==> src/rtl/fast_scan_ctrl.sv <==
// Frame-scan sequencer driving the pixel_pos raster counter for the FAST detector.
// Optional macro FSC_STALL_CNT_EN adds a saturating back-pressure counter on port stall_cnt.
module fast_scan_ctrl #(
  parameter int X_MAX  = 256,
  parameter int Y_MAX  = 256,
  parameter int BORDER = 3,
  parameter int XW     = $clog2(X_MAX + 1),
  parameter int YW     = $clog2(Y_MAX + 1)
) (
  input  logic          clk,
  input  logic          rst,
  input  logic          start,
  input  logic [XW-1:0] cfg_w,
  input  logic [YW-1:0] cfg_h,
  output logic          busy,
  output logic          done,
  output logic          cfg_err,
  output logic          pp_new_trans,
  output logic          pp_update_pos,
  output logic [XW-1:0] pp_max_x,
  output logic [YW-1:0] pp_max_y,
  input  logic          pp_end_pos,
  input  logic [XW-1:0] pp_curr_x,
  input  logic [YW-1:0] pp_curr_y,
  input  logic          ds_ready,
  output logic          px_valid,
  output logic [XW-1:0] px_x,
  output logic [YW-1:0] px_y,
  output logic          px_interior
`ifdef FSC_STALL_CNT_EN
  ,
  output logic [31:0]   stall_cnt
`endif
);

  typedef enum logic [1:0] {
    ST_IDLE = 2'd0,
    ST_LOAD = 2'd1,
    ST_SCAN = 2'd2,
    ST_DONE = 2'd3
  } state_t;

  localparam logic [XW-1:0] X_MAX_V    = XW'(X_MAX);
  localparam logic [YW-1:0] Y_MAX_V    = YW'(Y_MAX);
  localparam logic [XW:0]   BORDER_X_V = (XW + 1)'(BORDER);
  localparam logic [YW:0]   BORDER_Y_V = (YW + 1)'(BORDER);

  state_t        state_r;
  logic [XW-1:0] w_lat_r;
  logic [YW-1:0] h_lat_r;
  logic          legal_s;
  logic          interior_s;

  // Dimension legality and border classification; one extra bit keeps x+BORDER from wrapping.
  always_comb begin
    legal_s    = 1'b0;
    interior_s = 1'b0;
    if ((cfg_w != {XW{1'b0}}) && (cfg_w <= X_MAX_V) &&
        (cfg_h != {YW{1'b0}}) && (cfg_h <= Y_MAX_V)) begin
      legal_s = 1'b1;
    end else begin
      legal_s = 1'b0;
    end
    if (({1'b0, pp_curr_x} >= BORDER_X_V) &&
        (({1'b0, pp_curr_x} + BORDER_X_V) < {1'b0, w_lat_r}) &&
        ({1'b0, pp_curr_y} >= BORDER_Y_V) &&
        (({1'b0, pp_curr_y} + BORDER_Y_V) < {1'b0, h_lat_r})) begin
      interior_s = 1'b1;
    end else begin
      interior_s = 1'b0;
    end
  end

  // Job sequencer with registered status and pixel_pos control outputs.
  always_ff @(posedge clk) begin
    if (rst) begin
      state_r      <= ST_IDLE;
      w_lat_r      <= {XW{1'b0}};
      h_lat_r      <= {YW{1'b0}};
      busy         <= 1'b0;
      done         <= 1'b0;
      cfg_err      <= 1'b0;
      pp_new_trans <= 1'b0;
      px_valid     <= 1'b0;
    end else begin
      done         <= 1'b0;
      cfg_err      <= 1'b0;
      pp_new_trans <= 1'b0;
      case (state_r)
        ST_IDLE: begin
          if (start && legal_s) begin
            w_lat_r      <= cfg_w;
            h_lat_r      <= cfg_h;
            busy         <= 1'b1;
            pp_new_trans <= 1'b1;
            state_r      <= ST_LOAD;
          end else if (start) begin
            cfg_err <= 1'b1;
          end
        end
        ST_LOAD: begin
          px_valid <= 1'b1;
          state_r  <= ST_SCAN;
        end
        ST_SCAN: begin
          if (ds_ready && pp_end_pos) begin
            px_valid <= 1'b0;
            busy     <= 1'b0;
            done     <= 1'b1;
            state_r  <= ST_DONE;
          end
        end
        ST_DONE: begin
          state_r <= ST_IDLE;
        end
        default: begin
          busy     <= 1'b0;
          px_valid <= 1'b0;
          state_r  <= ST_IDLE;
        end
      endcase
    end
  end

  assign pp_update_pos = px_valid & ds_ready;
  assign pp_max_x      = w_lat_r;
  assign pp_max_y      = h_lat_r;
  assign px_x          = pp_curr_x;
  assign px_y          = pp_curr_y;
  assign px_interior   = px_valid & interior_s;

`ifdef FSC_STALL_CNT_EN
  // Count back-pressured SCAN cycles; cleared at job load, saturating, held after the job.
  always_ff @(posedge clk) begin
    if (rst) begin
      stall_cnt <= 32'd0;
    end else if (state_r == ST_LOAD) begin
      stall_cnt <= 32'd0;
    end else if ((state_r == ST_SCAN) && !ds_ready && (stall_cnt != 32'hFFFF_FFFF)) begin
      stall_cnt <= stall_cnt + 32'd1;
    end
  end
`endif

endmodule

==> config.mk <==
export PLATFORM = ihp-sg13g2
export DESIGN_NAME = fast_scan_ctrl
export DESIGN_NICKNAME = d
export VERILOG_FILES = /design/src/rtl/fast_scan_ctrl.sv
export SDC_FILE = /design/constraint.sdc
export NUM_CORES = 1
export LEC_CHECK = 0
export ABC_AREA = 0
export BUFFER_PORTS_ARGS = -buffer_cell sg13g2_buf_2
export CELL_PAD_IN_SITES_DETAIL_PLACEMENT = 0
export CELL_PAD_IN_SITES_GLOBAL_PLACEMENT = 1
export CORE_UTILIZATION = 40
export CTS_BUF_LIST = sg13g2_buf_16
export CTS_CLUSTER_SIZE = 5
export DETAILED_ROUTE_END_ITERATION = 8
export PLACE_DENSITY_LB_ADDON = 0.05
export SYNTH_ARGS = -nofsm -noshare
export SYNTH_HDL_FRONTEND = slang
export SYNTH_SLANG_ARGS = --single-unit
==> constraint.sdc <==
create_clock -name clk -period 2.7 [get_ports clk]
set_clock_uncertainty 0.05 [all_clocks]
set_input_delay 0.405 -clock clk [delete_from_list [all_inputs] [get_ports clk]]
set_output_delay 0.405 -clock clk [all_outputs]
set_load 0.02 [all_outputs]
After elaboration in Yosys (flattened, before gate mapping)
Cells that the tools add are included.
W data, S select, Z words.
{"block": "classes", "bitwise": 4, "add_sub_neg": 2, "order_cmp": 6, "reduce_logical": 20, "muxes": 12, "n_eq_ne": 5}
{"operator": "$add A9 B2 Y10 const B", "n": 2}
{"operator": "$lt A10 B9 Y1", "n": 2}
{"operator": "$ge A9 B2 Y1 const B", "n": 2}
{"operator": "$le A9 B9 Y1 const B", "n": 2}
{"operator": "$reduce_bool A9 Y1", "n": 2}
{"operator": "$logic_and A1 B1 Y1", "n": 8}
{"operator": "$pmux W2 S4", "n": 1}
{"operator": "$mux W1", "n": 7}
{"operator": "$reduce_and A2 Y1", "n": 3}
{"operator": "$eq A2 B2 Y1 const B", "n": 2}
{"operator": "$mux W2", "n": 2}
{"operator": "$ne A2 B2 Y1 const B", "n": 2}
{"operator": "$pmux W1 S2", "n": 2}
{"operator": "$reduce_bool A2 Y1", "n": 2}
{"operator": "$reduce_or A2 Y1", "n": 2}
{"operator": "$reduce_and A3 Y1", "n": 1}
{"operator": "$reduce_or A3 Y1", "n": 1}
{"operator": "$and A1 B1 Y1", "n": 2}
{"operator": "$eq A2 B1 Y1 const B", "n": 1}
{"operator": "$logic_not A2 Y1", "n": 1}
{"operator": "$not A1 Y1", "n": 2}
{"block": "word_totals", "reg_bits": 25, "wordCells": 57}

Longest topological paths before layout
Gate-level depths: netlist of run 1.
{"block": "depth", "depth_word": 8, "depth_mapped": 9, "mapped_depth_nobuf": 7}

Worst setup path before layout of run 1
Ideal clock, no wire load.
{"block": "synth_path", "path_type": "input port to output port", "start": "input pp_curr_x[1]", "end": "output px_interior", "cell_stages": 7, "required_ns": 2.245, "t_arrival_ns": 1.349, "slack_ns": 0.896, "path_cell_list": "o21ai_1 nor3_2 xnor2_1 a22oi_1 o21ai_1 nand3_1 a221oi_1"}
{"block": "synth_between", "elab_chain_len": 7, "word_cells_on_any_way": 8}
{"element": "start: declaration", "line_no": "23", "text": "input logic [XW-1:0] pp_curr_x,"}
{"element": "$add A9 B2 Y10", "line_no": "65", "text": "(({1'b0, pp_curr_x} + BORDER_X_V) < {1'b0, w_lat_r}) &&"}
{"element": "$lt A10 B9 Y1", "line_no": "65"}
{"element": "$logic_and A1 B1 Y1 *", "line_no": "64", "text": "if (({1'b0, pp_curr_x} >= BORDER_X_V) &&"}
{"element": "$logic_and A1 B1 Y1 *", "line_no": "65"}
{"element": "$logic_and A1 B1 Y1 *", "line_no": "66", "text": "({1'b0, pp_curr_y} >= BORDER_Y_V) &&"}
{"element": "$mux W1 *", "line_no": "64"}
{"element": "$and A1 B1 Y1 *", "line_no": "130", "text": "assign px_interior = px_valid & interior_s;"}
{"element": "end: declaration", "line_no": "29", "text": "output logic px_interior"}
Mark *: on every way between the ends. The rest lies on a longest branch, timed or not.

Final worst setup path of run 1
{"block": "layout_path", "start": "input pp_curr_x[0]", "end": "output px_interior"}
The elaborated chain is that of the path after synthesis.

==> qor.txt, run 1 <==
Outcome: completed
Synth Register Bits: 25
Peak Freq: 0.503 GHz
Min-Delay Path Class: reg -> reg
R2r worst-path depth: 6
Max stage delay on crit path: 0.28 ns
Clock buffer count from CTS: 5
Uppermost layer routed: Metal4
Slew @ Worst Pin: 0.334 ns
Post-DRT Antenna Nets: 0
Die W: 123 um
Crit path to: px_interior
Util after Layout: 0.562
Fin crit share: 0.736
CP Depth: 9
Area of the multi-input gates: 0.00155 sq mm
Sequential cell area: 0.00122 sq mm
RSZ-0062 raised after global routing: no
Sequential share of the synthesized area: 0.395
Layout Area Growth over Synthesis: 31.8%
Ports: 84
N_diodes: 0
First-pass GRT wire length: 10300 um
CP top delay family: compound AO/OA/AOI/OAI gates
Root buffer cell: buf_16
Routed vias: 1511
DR pass1 iterations: 4
Setup CP Type: in -> out
Count of final setup violators: 0
Initial core utilization: 0.426
Clock sink count: 25
Die area: 0.0151 sq mm
Initial drt markers: 95
Post-CTS Setup Inserts: 0
End of the worst register-to-register path: pp_max_x[7]
H-tree depth: 2
Reg2reg setup slack: 1.50 ns
Final min period: 1.99 ns
R2R Path Start: state_r[1]
Critical path launch point: pp_curr_x[0]
Worst-path cell chain: buf_2 -> o21ai_1 -> nor3_2 -> xnor2_1 -> a22oi_1 -> o21ai_1 -> nand3_1 -> a221oi_1 -> buf_2
Core Box Area: 0.00726 sq mm
Nets: 339
Clock latency on the worst-skew pair: 0.14 ns
Pwr/cell area: 256 mW/mm^2
MaxCap Viol Count: 0
Hpwl dp: 5660 um
Cts-stage hold buffer count: 0
Initial antenna violation count: 0
CTS tree: built
Clk buf depth: 2
Setup TNS: 0 ns
Synthesized area per cell: 15.3 sq um
CP endpoint kind: primary output
Cells after Synth: 202
Final hold vios: 0
Max FO, Critical Path: 6
Grt ovf: 0
Post-route DRC: 0
Routed WL: 6610 um
Cell area after synthesis: 0.00310 sq mm
VDD IR-drop max: 0.00332 V
Tapcell Cnt: 0
DR WL Metal4: 56 um
Die Ht: 123 um
Clock Pin Slew Worst Setup and Hold Paths: 0.02 ns
Slew Limit Headroom: 0.867
Fillers: 450
Worst Path Required: 2.25 ns
Vias/cell: 5.05
Tot GR Track Use: 0.0605
Largest net degree at the start of global routing: 9
Worst Path Buf+Inv: 2
WL Metal2: 3810 um
Max-fanout violation count: 0
PortBufs: 83
Cell leakage power: 217 nW
Design Power: 0.00104 W
Placed cell count: 291
Avg WL per Cell: 22.1 um
Routed wl Metal3: 2740 um
CP arrival: 1.53 ns
FP Rows: 22
Fin. max-slew vios: 0
Crit-path slowest cell: o21ai_1
Worst setup SP type: primary input
Share of cells above drive strength 1: 0.348
Vias in the first global route: 1587
Unique masters post-synth: 31
Post-cts sizing count: 0
RePlAce Congestion: 0.540
Fin cells: 299
Synth warn: 1
cell usage in the layout, fill, tap and decap left out, types with 4 or more instances in the layout:
master / Yosys / layout
buf_2: 0 / 83
dfrbpq_1: 25 / 25
tiehi: 1 / 25
nor2b_1: 22 / 22
inv_1: 17 / 20
o21ai_1: 15 / 15
nor2_1: 11 / 11
mux2_1: 10 / 10
nand3_1: 8 / 8
nand2_1: 8 / 8
mux2_2: 8 / 8
nand2b_1: 7 / 7
xnor2_1: 7 / 7
a221oi_1: 6 / 6
a22oi_1: 5 / 5
buf_16: 1 / 5
buf_1: 21 / 5
nor4_1: 4 / 4
through the flow:
step	worst slack [ns]	area, sq um	hold slack (ns)
after floorplan	0.896	3270	0.250
after global placement	0.697	3840	0.245
after detailed placement	0.702	3840	0.247
after CTS	0.692	4080	0.257
after global routing	0.532	4080	0.265
final	0.713	4080	0.249
layout make-up:
| cell class | instances | area share |
|---|---|---|
| Sequential cell | 25 | 0.300 |
| Clock inverter | 3 | 0.00400 |
| Multi-Input combinational cell | 136 | 0.380 |
| Timing Repair Buffer | 88 | 0.193 |
| Clock buffer | 5 | 0.0556 |
| Inverter | 17 | 0.0227 |
| Tie cell | 25 | 0.0444 |
routing by layer:
metal	global-route usage	vias to the layer above
Metal5	0	-
Metal4	0	0
Metal3	0.0891	18
Metal2	0.162	632
Metal1	-	861
cell usage after synthesis:
cell type / n / area share
dfrbpq_1: 25 / 0.40
nor2b_1: 22 / 0.064
buf_1: 21 / 0.049
inv_1: 17 / 0.030
o21ai_1: 15 / 0.044
nor2_1: 11 / 0.026
mux2_1: 10 / 0.059
mux2_2: 8 / 0.052
nand2_1: 8 / 0.019
nand3_1: 8 / 0.023
nand2b_1: 7 / 0.021
xnor2_1: 7 / 0.033
a221oi_1: 6 / 0.028
a22oi_1: 5 / 0.018
nor4_1: 4 / 0.014
a21oi_1: 3 / 0.0088
nor3_2: 3 / 0.016
xor2_1: 3 / 0.014
and2_1: 2 / 0.0059
and3_1: 2 / 0.0082
nand4_1: 2 / 0.0070
nor3_1: 2 / 0.0059
nor4_2: 2 / 0.014
or2_1: 2 / 0.0059
a21oi_2: 1 / 0.0047
buf_16: 1 / 0.015
buf_8: 1 / 0.0076
nand2_2: 1 / 0.0035
nand3b_1: 1 / 0.0041
nor2_2: 1 / 0.0035
tiehi: 1 / 0.0023
where the power goes:
part           switching, W  total (W)  internal [W]
Combinational     0.0000674   0.000130     0.0000626
Clock              0.000115   0.000388      0.000273
Sequential       0.00000712   0.000526      0.000519
state kept, by name (all words and copies together), names as in the netlist:
name / flops
pp_max_x: 9
pp_max_y: 9
state_r: 2
busy: 1
cfg_err: 1
done: 1
pp_new_trans: 1
px_valid: 1
kinds of logic (layout without fill, tap and decap cells):
| group | after synthesis | count (layout) | synth area share |
|---|---|---|---|
| buf+inv | 40 | 113 | 0.101 |
| other cells | 1 | 25 | 0.00234 |
| simple gates | 78 | 78 | 0.241 |
| compound gates | 30 | 30 | 0.103 |
| flops | 25 | 25 | 0.395 |
| mux | 18 | 18 | 0.110 |
| xor+xnor | 10 | 10 | 0.0469 |
worst min-delay path, cell delays in order, from the launching register on:
cell and delay [ns]:
dfrbpq_1 0.17, nand3b_1 0.05, nand2_1 0.05
how the worst min path moves through the flow:
| stage | start | endpoint | slack (ns) | depth (start not counted) |
|---|---|---|---|---|
| after floorplan | state_r[1] | state_r[1] | 0.25 | 2 |
| final | busy | busy | 0.25 | 2 |
| after detailed placement | busy | busy | 0.25 | 2 |
| after global routing | busy | busy | 0.26 | 2 |
| after global placement | busy | busy | 0.24 | 2 |
| after CTS | busy | busy | 0.26 | 2 |
No activity file was read; power rests on OpenSTA's default activity.
==> run 2: changes to the inputs <==
- CORE_UTILIZATION: 40 -> 33
- clock period: 2.7 -> 1.82 ns (I/O delays scaled with it)
==> run 2 against run 1 <==
Sequential share of layout area is 0.28 points lower. Utilization is 11 points lower. Flip-flop and latch count stayed put. Die area is 15% higher. Worst setup slack worse by 0.56 ns. Hold slack worse by 0.0066 ns. Sequential power is 49% higher. Critical path depth stayed put.
==> qor.txt, run 2 (same netlist as run 1, synthesis figures left out) <==
Outcome: completed
Post-Place Worst Slack: 0.116 ns (-0.586 ns)
Clock sink count: 25 (unchanged)
Max stage delay on crit path: 0.19 ns (-0.09 ns)
Pwr/cell area: 374 mW/mm^2 (+46%)
CP endpoint kind: primary output
PortBufs: 83 (unchanged)
Fillers: 588 (+31%)
Cell leakage power: 330 nW (+52%)
First-pass GRT wire length: 10300 um (unchanged)
Root buffer cell: buf_16
Core Box Area: 0.00912 sq mm (+25%)
RePlAce Congestion: 0.494 (-8.5%)
Setup TNS: 0 ns (unchanged)
CTS tree: built
Setup CP Type: in -> out
Worst-path cell chain: buf_2 -> o21ai_1 -> buf_1 -> a221oi_1 -> a22oi_1 -> nand2_1 -> nand4_1 -> a221oi_1 -> buf_2
Nets: 344 (+1.5%)
Max-fanout violation count: 0 (unchanged)
Count of final setup violators: 0 (unchanged)
Cts-stage hold buffer count: 0 (unchanged)
RSZ-0062 raised after global routing: no
Post-CTS Setup Inserts: 0 (unchanged)
Die W: 132 um (+7.2%)
Die area: 0.0174 sq mm (+15%)
Peak Freq: 0.598 GHz
Grt ovf: 0 (unchanged)
CP arrival: 1.35 ns (-0.18 ns)
Layout Area Growth over Synthesis: 33.0%
Initial core utilization: 0.340 (-0.0866)
Routed vias: 1474 (-2.4%)
Tot GR Track Use: 0.0532 (-0.00724)
Post-route DRC: 0 (unchanged)
Clock latency on the worst-skew pair: 0.13 ns (about the same)
Hpwl dp: 5930 um (+4.9%)
DR pass1 iterations: 4 (unchanged)
Final min period: 1.67 ns
Crit-path slowest cell: a221oi_1
Routed WL: 6850 um (+3.7%)
N_diodes: 0 (unchanged)
Most frequent cells in the layout: 84 x buf_2, 25 x dfrbpq_1, 25 x tiehi
Commonest non-fill, non-tap cell in the layout: buf_2
Post-cts sizing count: 0 (unchanged)
Tapcell Cnt: 0 (unchanged)
Vias in the first global route: 1590 (+0.19%)
FP Rows: 25 (+14%)
Fin crit share: 0.918
Die Ht: 132 um (+7.2%)
Largest net degree at the start of global routing: 9 (unchanged)
Post-DRT Antenna Nets: 0 (unchanged)
Initial antenna violation count: 0 (unchanged)
Initial drt markers: 57 (-40%)
Ports: 84 (unchanged)
Worst setup SP type: primary input
Final setup margin: 0.149 ns (-0.564 ns)
Fin. max-slew vios: 0 (unchanged)
Final hold vios: 0 (unchanged)
Max FO, Critical Path: 5 (-1)
VDD IR-drop max: 0.00499 V (+50%)
Clock buffer count from CTS: 5 (unchanged)
Share of cells above drive strength 1: 0.345 (-0.00243)
Min-Delay Path Class: in -> reg
Vias/cell: 4.85 (-4.1%)
Clk buf depth: 2 (unchanged)
Slew Limit Headroom: 0.908 (+0.0414)
MaxCap Viol Count: 0 (unchanged)
H-tree depth: 2 (unchanged)
Clock Pin Slew Worst Setup and Hold Paths: 0.02 ns (about the same)
Slew @ Worst Pin: 0.230 ns (-0.104 ns)
Worst Path Required: 1.50 ns (-0.75 ns)
Avg WL per Cell: 22.5 um (+2.0%)
[run 2: changes by cell type in the layout (fill, tap and decap cells not counted)]
cell,before,now
buf_1,5,9
buf_2,83,84
[run 2: final timing paths]
path | from | end | slack, ns | depth (start not counted)
setup / recovery | pp_curr_y[0] | px_interior | 0.15 | 9
hold / removal | rst | done | 0.24 | 2
hold reg to reg | busy | busy | 0.25 | 2
setup reg to reg | state_r[1] | pp_max_y[1] | 0.69 | 6
[run 2: metal layers]
| metal | GRT usage | wire length [um] | share of wire | vias up |
|---|---|---|---|---|
| Metal1 | - | - | - | 865 |
| Metal2 | 0.137 | 3830 | 0.56 | 603 |
| Metal3 | 0.0827 | 3010 | 0.44 | 6 |
| Metal4 | 0 | 12 | 0.0018 | 0 |
| Metal5 | 0 | 0 | 0 | - |
[run 2: report_power, final]
| group | switching, W | internal (W) | total (W) |
|---|---|---|---|
| logic | 0.000100 | 0.0000944 | 0.000195 |
| clock network | 0.000159 | 0.000405 | 0.000564 |
| registers | 0.0000116 | 0.000771 | 0.000782 |
| total | 0.000271 | 0.00127 | 0.00154 |
[run 2: critical path: cells and delay by family]
| family | cells | cell delay, ns |
|---|---|---|
| AND/OR/NAND/NOR | 2 | 0.16 |
| buffers and inverters | 3 | 0.32 |
| AO/OA/AOI/OAI | 4 | 0.60 |
[run 2: area by class of cell]
| class | instances | area, sq um | share of cell area |
|---|---|---|---|
| multi-input cells | 136 | 1550 | 0.376 |
| clock inverters | 3 | 16.3 | 0.00396 |
| flip-flops and latches | 25 | 1220 | 0.297 |
| clock buffers | 5 | 227 | 0.0550 |
| repair buffers | 93 | 827 | 0.201 |
| inverters | 17 | 92.5 | 0.0225 |
| tie cells | 25 | 181 | 0.0440 |
[run 2: through the flow]
step	instance area (sq um)	hold slack (ns)	cells	utilization	total power, W
finish	4120	0.242	304	0.452	0.00154
global route	4120	0.249	304	0.452	0.00159
CTS	4090	0.238	300	0.449	0.00155
detailed placement	3850	0.240	292	0.422	0.000984
global placement	3850	0.239	292	0.422	0.000984
floorplan	3270	0.250	226	-	0.000908
==> run 3: changes to the inputs <==
- SLEW_MARGIN: default -> 20
- clock period: 1.82 -> 1.4 ns (I/O delays scaled with it)
==> run 3 against run 2 <==
The flow now finishes with violations (negative setup slack). Worst setup slack got worse by 0.29 ns. First-iteration DRC count rose by 18%. Sequential share of layout area decreased by 1.9 points. Combinational power grew 45%. Non-clock buffer count increased by 25. Clock-buffer cell count unchanged. Critical path type unchanged. Critical endpoint unchanged. Largest cell class unchanged. Highest routed layer unchanged.
==> qor.txt, run 3 (same netlist as run 1, synthesis figures left out) <==
Outcome: finished, violations left
Failing checks: negative setup slack
Final setup margin: -0.137 ns (-0.286 ns)
Worst Path Required: 1.14 ns (-0.36 ns)
Initial core utilization: 0.340 (unchanged)
Area of the multi-input gates: 0.00155 sq mm (+0.23%)
R2R Path Start: state_r[1]
Min-Delay Path Class: in -> reg
Avg WL per Cell: 21.7 um (-3.6%)
Share of cells above drive strength 1: 0.334 (-0.0110)
Slew @ Worst Pin: 0.277 ns (+0.0472 ns)
CP arrival: 1.28 ns (-0.07 ns)
Fin crit share: 1.10
Fillers: 583 (-0.85%)
CP top delay family: compound AO/OA/AOI/OAI gates
Vias in the first global route: 1726 (+8.6%)
Cts-stage hold buffer count: 0 (unchanged)
DR pass1 iterations: 4 (unchanged)
CP endpoint kind: primary output
RSZ-0062 raised after global routing: yes
Worst-path cell chain: buf_16 -> o21ai_1 -> nor2_2 -> and2_1 -> xor2_1 -> o21ai_1 -> a221oi_1 -> a221oi_1 -> buf_2
CTS tree: built
Die Ht: 132 um (unchanged)
Post-Place Worst Slack: -0.187 ns (-0.302 ns)
WHS Path Cells: 2 (unchanged)
Die area: 0.0174 sq mm (unchanged)
Worst Path Buf+Inv: 2 (-1)
Sequential cell area: 0.00122 sq mm (unchanged)
Root buffer cell: buf_16
Tot GR Track Use: 0.0552 (+0.00198)
H-tree depth: 2 (unchanged)
Peak Freq: 0.651 GHz
Vias/cell: 4.74 (-2.3%)
Layout Area Growth over Synthesis: 42.2%
Max stage delay on crit path: 0.24 ns (+0.05 ns)
Final hold vios: 0 (unchanged)
Worst setup SP type: primary input
R2r worst-path depth: 6 (unchanged)
Clk buf depth: 2 (unchanged)
Grt ovf: 0 (unchanged)
Routed vias: 1558 (+5.7%)
Clock latency on the worst-skew pair: 0.13 ns (about the same)
Initial antenna violation count: 0 (unchanged)
Die W: 132 um (unchanged)
Pwr/cell area: 462 mW/mm^2 (+24%)
Most frequent cells in the layout: 82 x buf_2, 30 x buf_1, 25 x dfrbpq_1, 25 x tiehi, 22 x nor2b_1
N_diodes: 0 (unchanged)
Crit-path slowest cell: o21ai_1
Max FO, Critical Path: 5 (unchanged)
End of the worst register-to-register path: pp_max_y[3]
Fin. max-slew vios: 0 (unchanged)
First-pass GRT wire length: 10800 um (+5.5%)
Commonest non-fill, non-tap cell in the layout: buf_2
Largest net degree at the start of global routing: 9 (unchanged)
Ports: 84 (unchanged)
Reg2reg setup slack: 0.37 ns (-0.32 ns)
Slew Limit Headroom: 0.889 (-0.0188)
PortBufs: 83 (unchanged)
Hpwl dp: 6210 um (+4.6%)
Cell leakage power: 316 nW (-4.0%)
Count of final setup violators: 1 (+1)
FP Rows: 25 (unchanged)
Max-fanout violation count: 0 (unchanged)
Routed WL: 7150 um (+4.3%)
Clock sink count: 25 (unchanged)
Final hold slack: 0.194 ns (-0.0480 ns)
VDD IR-drop max: 0.00435 V (-13%)
Worst Min Path Start: rst
Clock buffer count from CTS: 5 (unchanged)
RePlAce Congestion: 0.498 (+0.75%)
Post-route DRC: 0 (unchanged)
Nets: 369 (+7.3%)
Tapcell Cnt: 0 (unchanged)
Initial drt markers: 67 (+18%)
Final min period: 1.54 ns
Clock Pin Slew Worst Setup and Hold Paths: 0.02 ns (about the same)
MaxCap Viol Count: 0 (unchanged)
Core Box Area: 0.00912 sq mm (unchanged)
Hold EP: done
Post-DRT Antenna Nets: 0 (unchanged)
Setup CP Type: in -> out
==> run 3: metal layers <==
layer / wire (um) / vias to the layer above / track usage / share of wire
Metal2: 4000 / 634 / 0.139 / 0.56
Metal1: - / 920 / - / -
Metal3: 3130 / 4 / 0.0878 / 0.44
Metal4: 11 / 0 / 0 / 0.0015
Metal5: 0 / - / 0 / 0
==> run 3: timing repair <==
item / 4_1_cts / 5_1_grt
endpoints found under the setup margin: 1 / 1
resized for setup: 1 / 4
setup buffers: 2 / 0
gates cloned: 0 / 0
pin swaps: 4 / 3
==> run 3: report_power, final <==
group          internal [W]  switching, W
logic              0.000146      0.000137
clock network      0.000526      0.000209
registers           0.00100     0.0000144
==> run 3: final cells by class <==
| cell class | instances | share of cell area |
|---|---|---|
| Multi-Input combinational cell | 136 | 0.353 |
| Clock buffer | 5 | 0.0515 |
| Tie cell | 25 | 0.0412 |
| Clock inverter | 3 | 0.00371 |
| Timing Repair Buffer | 118 | 0.251 |
| Inverter | 17 | 0.0210 |
| Sequential cell | 25 | 0.278 |
==> run 3: worst max-delay path by stage <==
stage                  from           to  slack, ns  cells past startpoint
3_3_place_gp   pp_curr_y[1]  px_interior      -0.15                      9
4_1_cts        pp_curr_y[0]  px_interior      -0.15                      9
6_report       pp_curr_y[1]  px_interior      -0.14                      9
2_1_floorplan  pp_curr_y[1]  px_interior     -0.008                      7
5_1_grt        pp_curr_y[1]  px_interior      -0.24                      9
3_5_place_dp   pp_curr_y[1]  px_interior      -0.19                      9
==> run 3: per-stage QoR <==
| stage | area [sq um] | util | instances | TNS [ns] | power (W) |
|---|---|---|---|---|---|
| 2_1_floorplan | 3270 | - | 226 | -0.00771 | 0.00118 |
| 3_3_place_gp | 4080 | 0.447 | 319 | -0.154 | 0.00130 |
| 3_5_place_dp | 4080 | 0.447 | 319 | -0.205 | 0.00130 |
| 4_1_cts | 4350 | 0.477 | 329 | -0.145 | 0.00205 |
| 5_1_grt | 4400 | 0.483 | 329 | -0.239 | 0.00211 |
| 6_report | 4400 | 0.483 | 329 | -0.137 | 0.00203 |
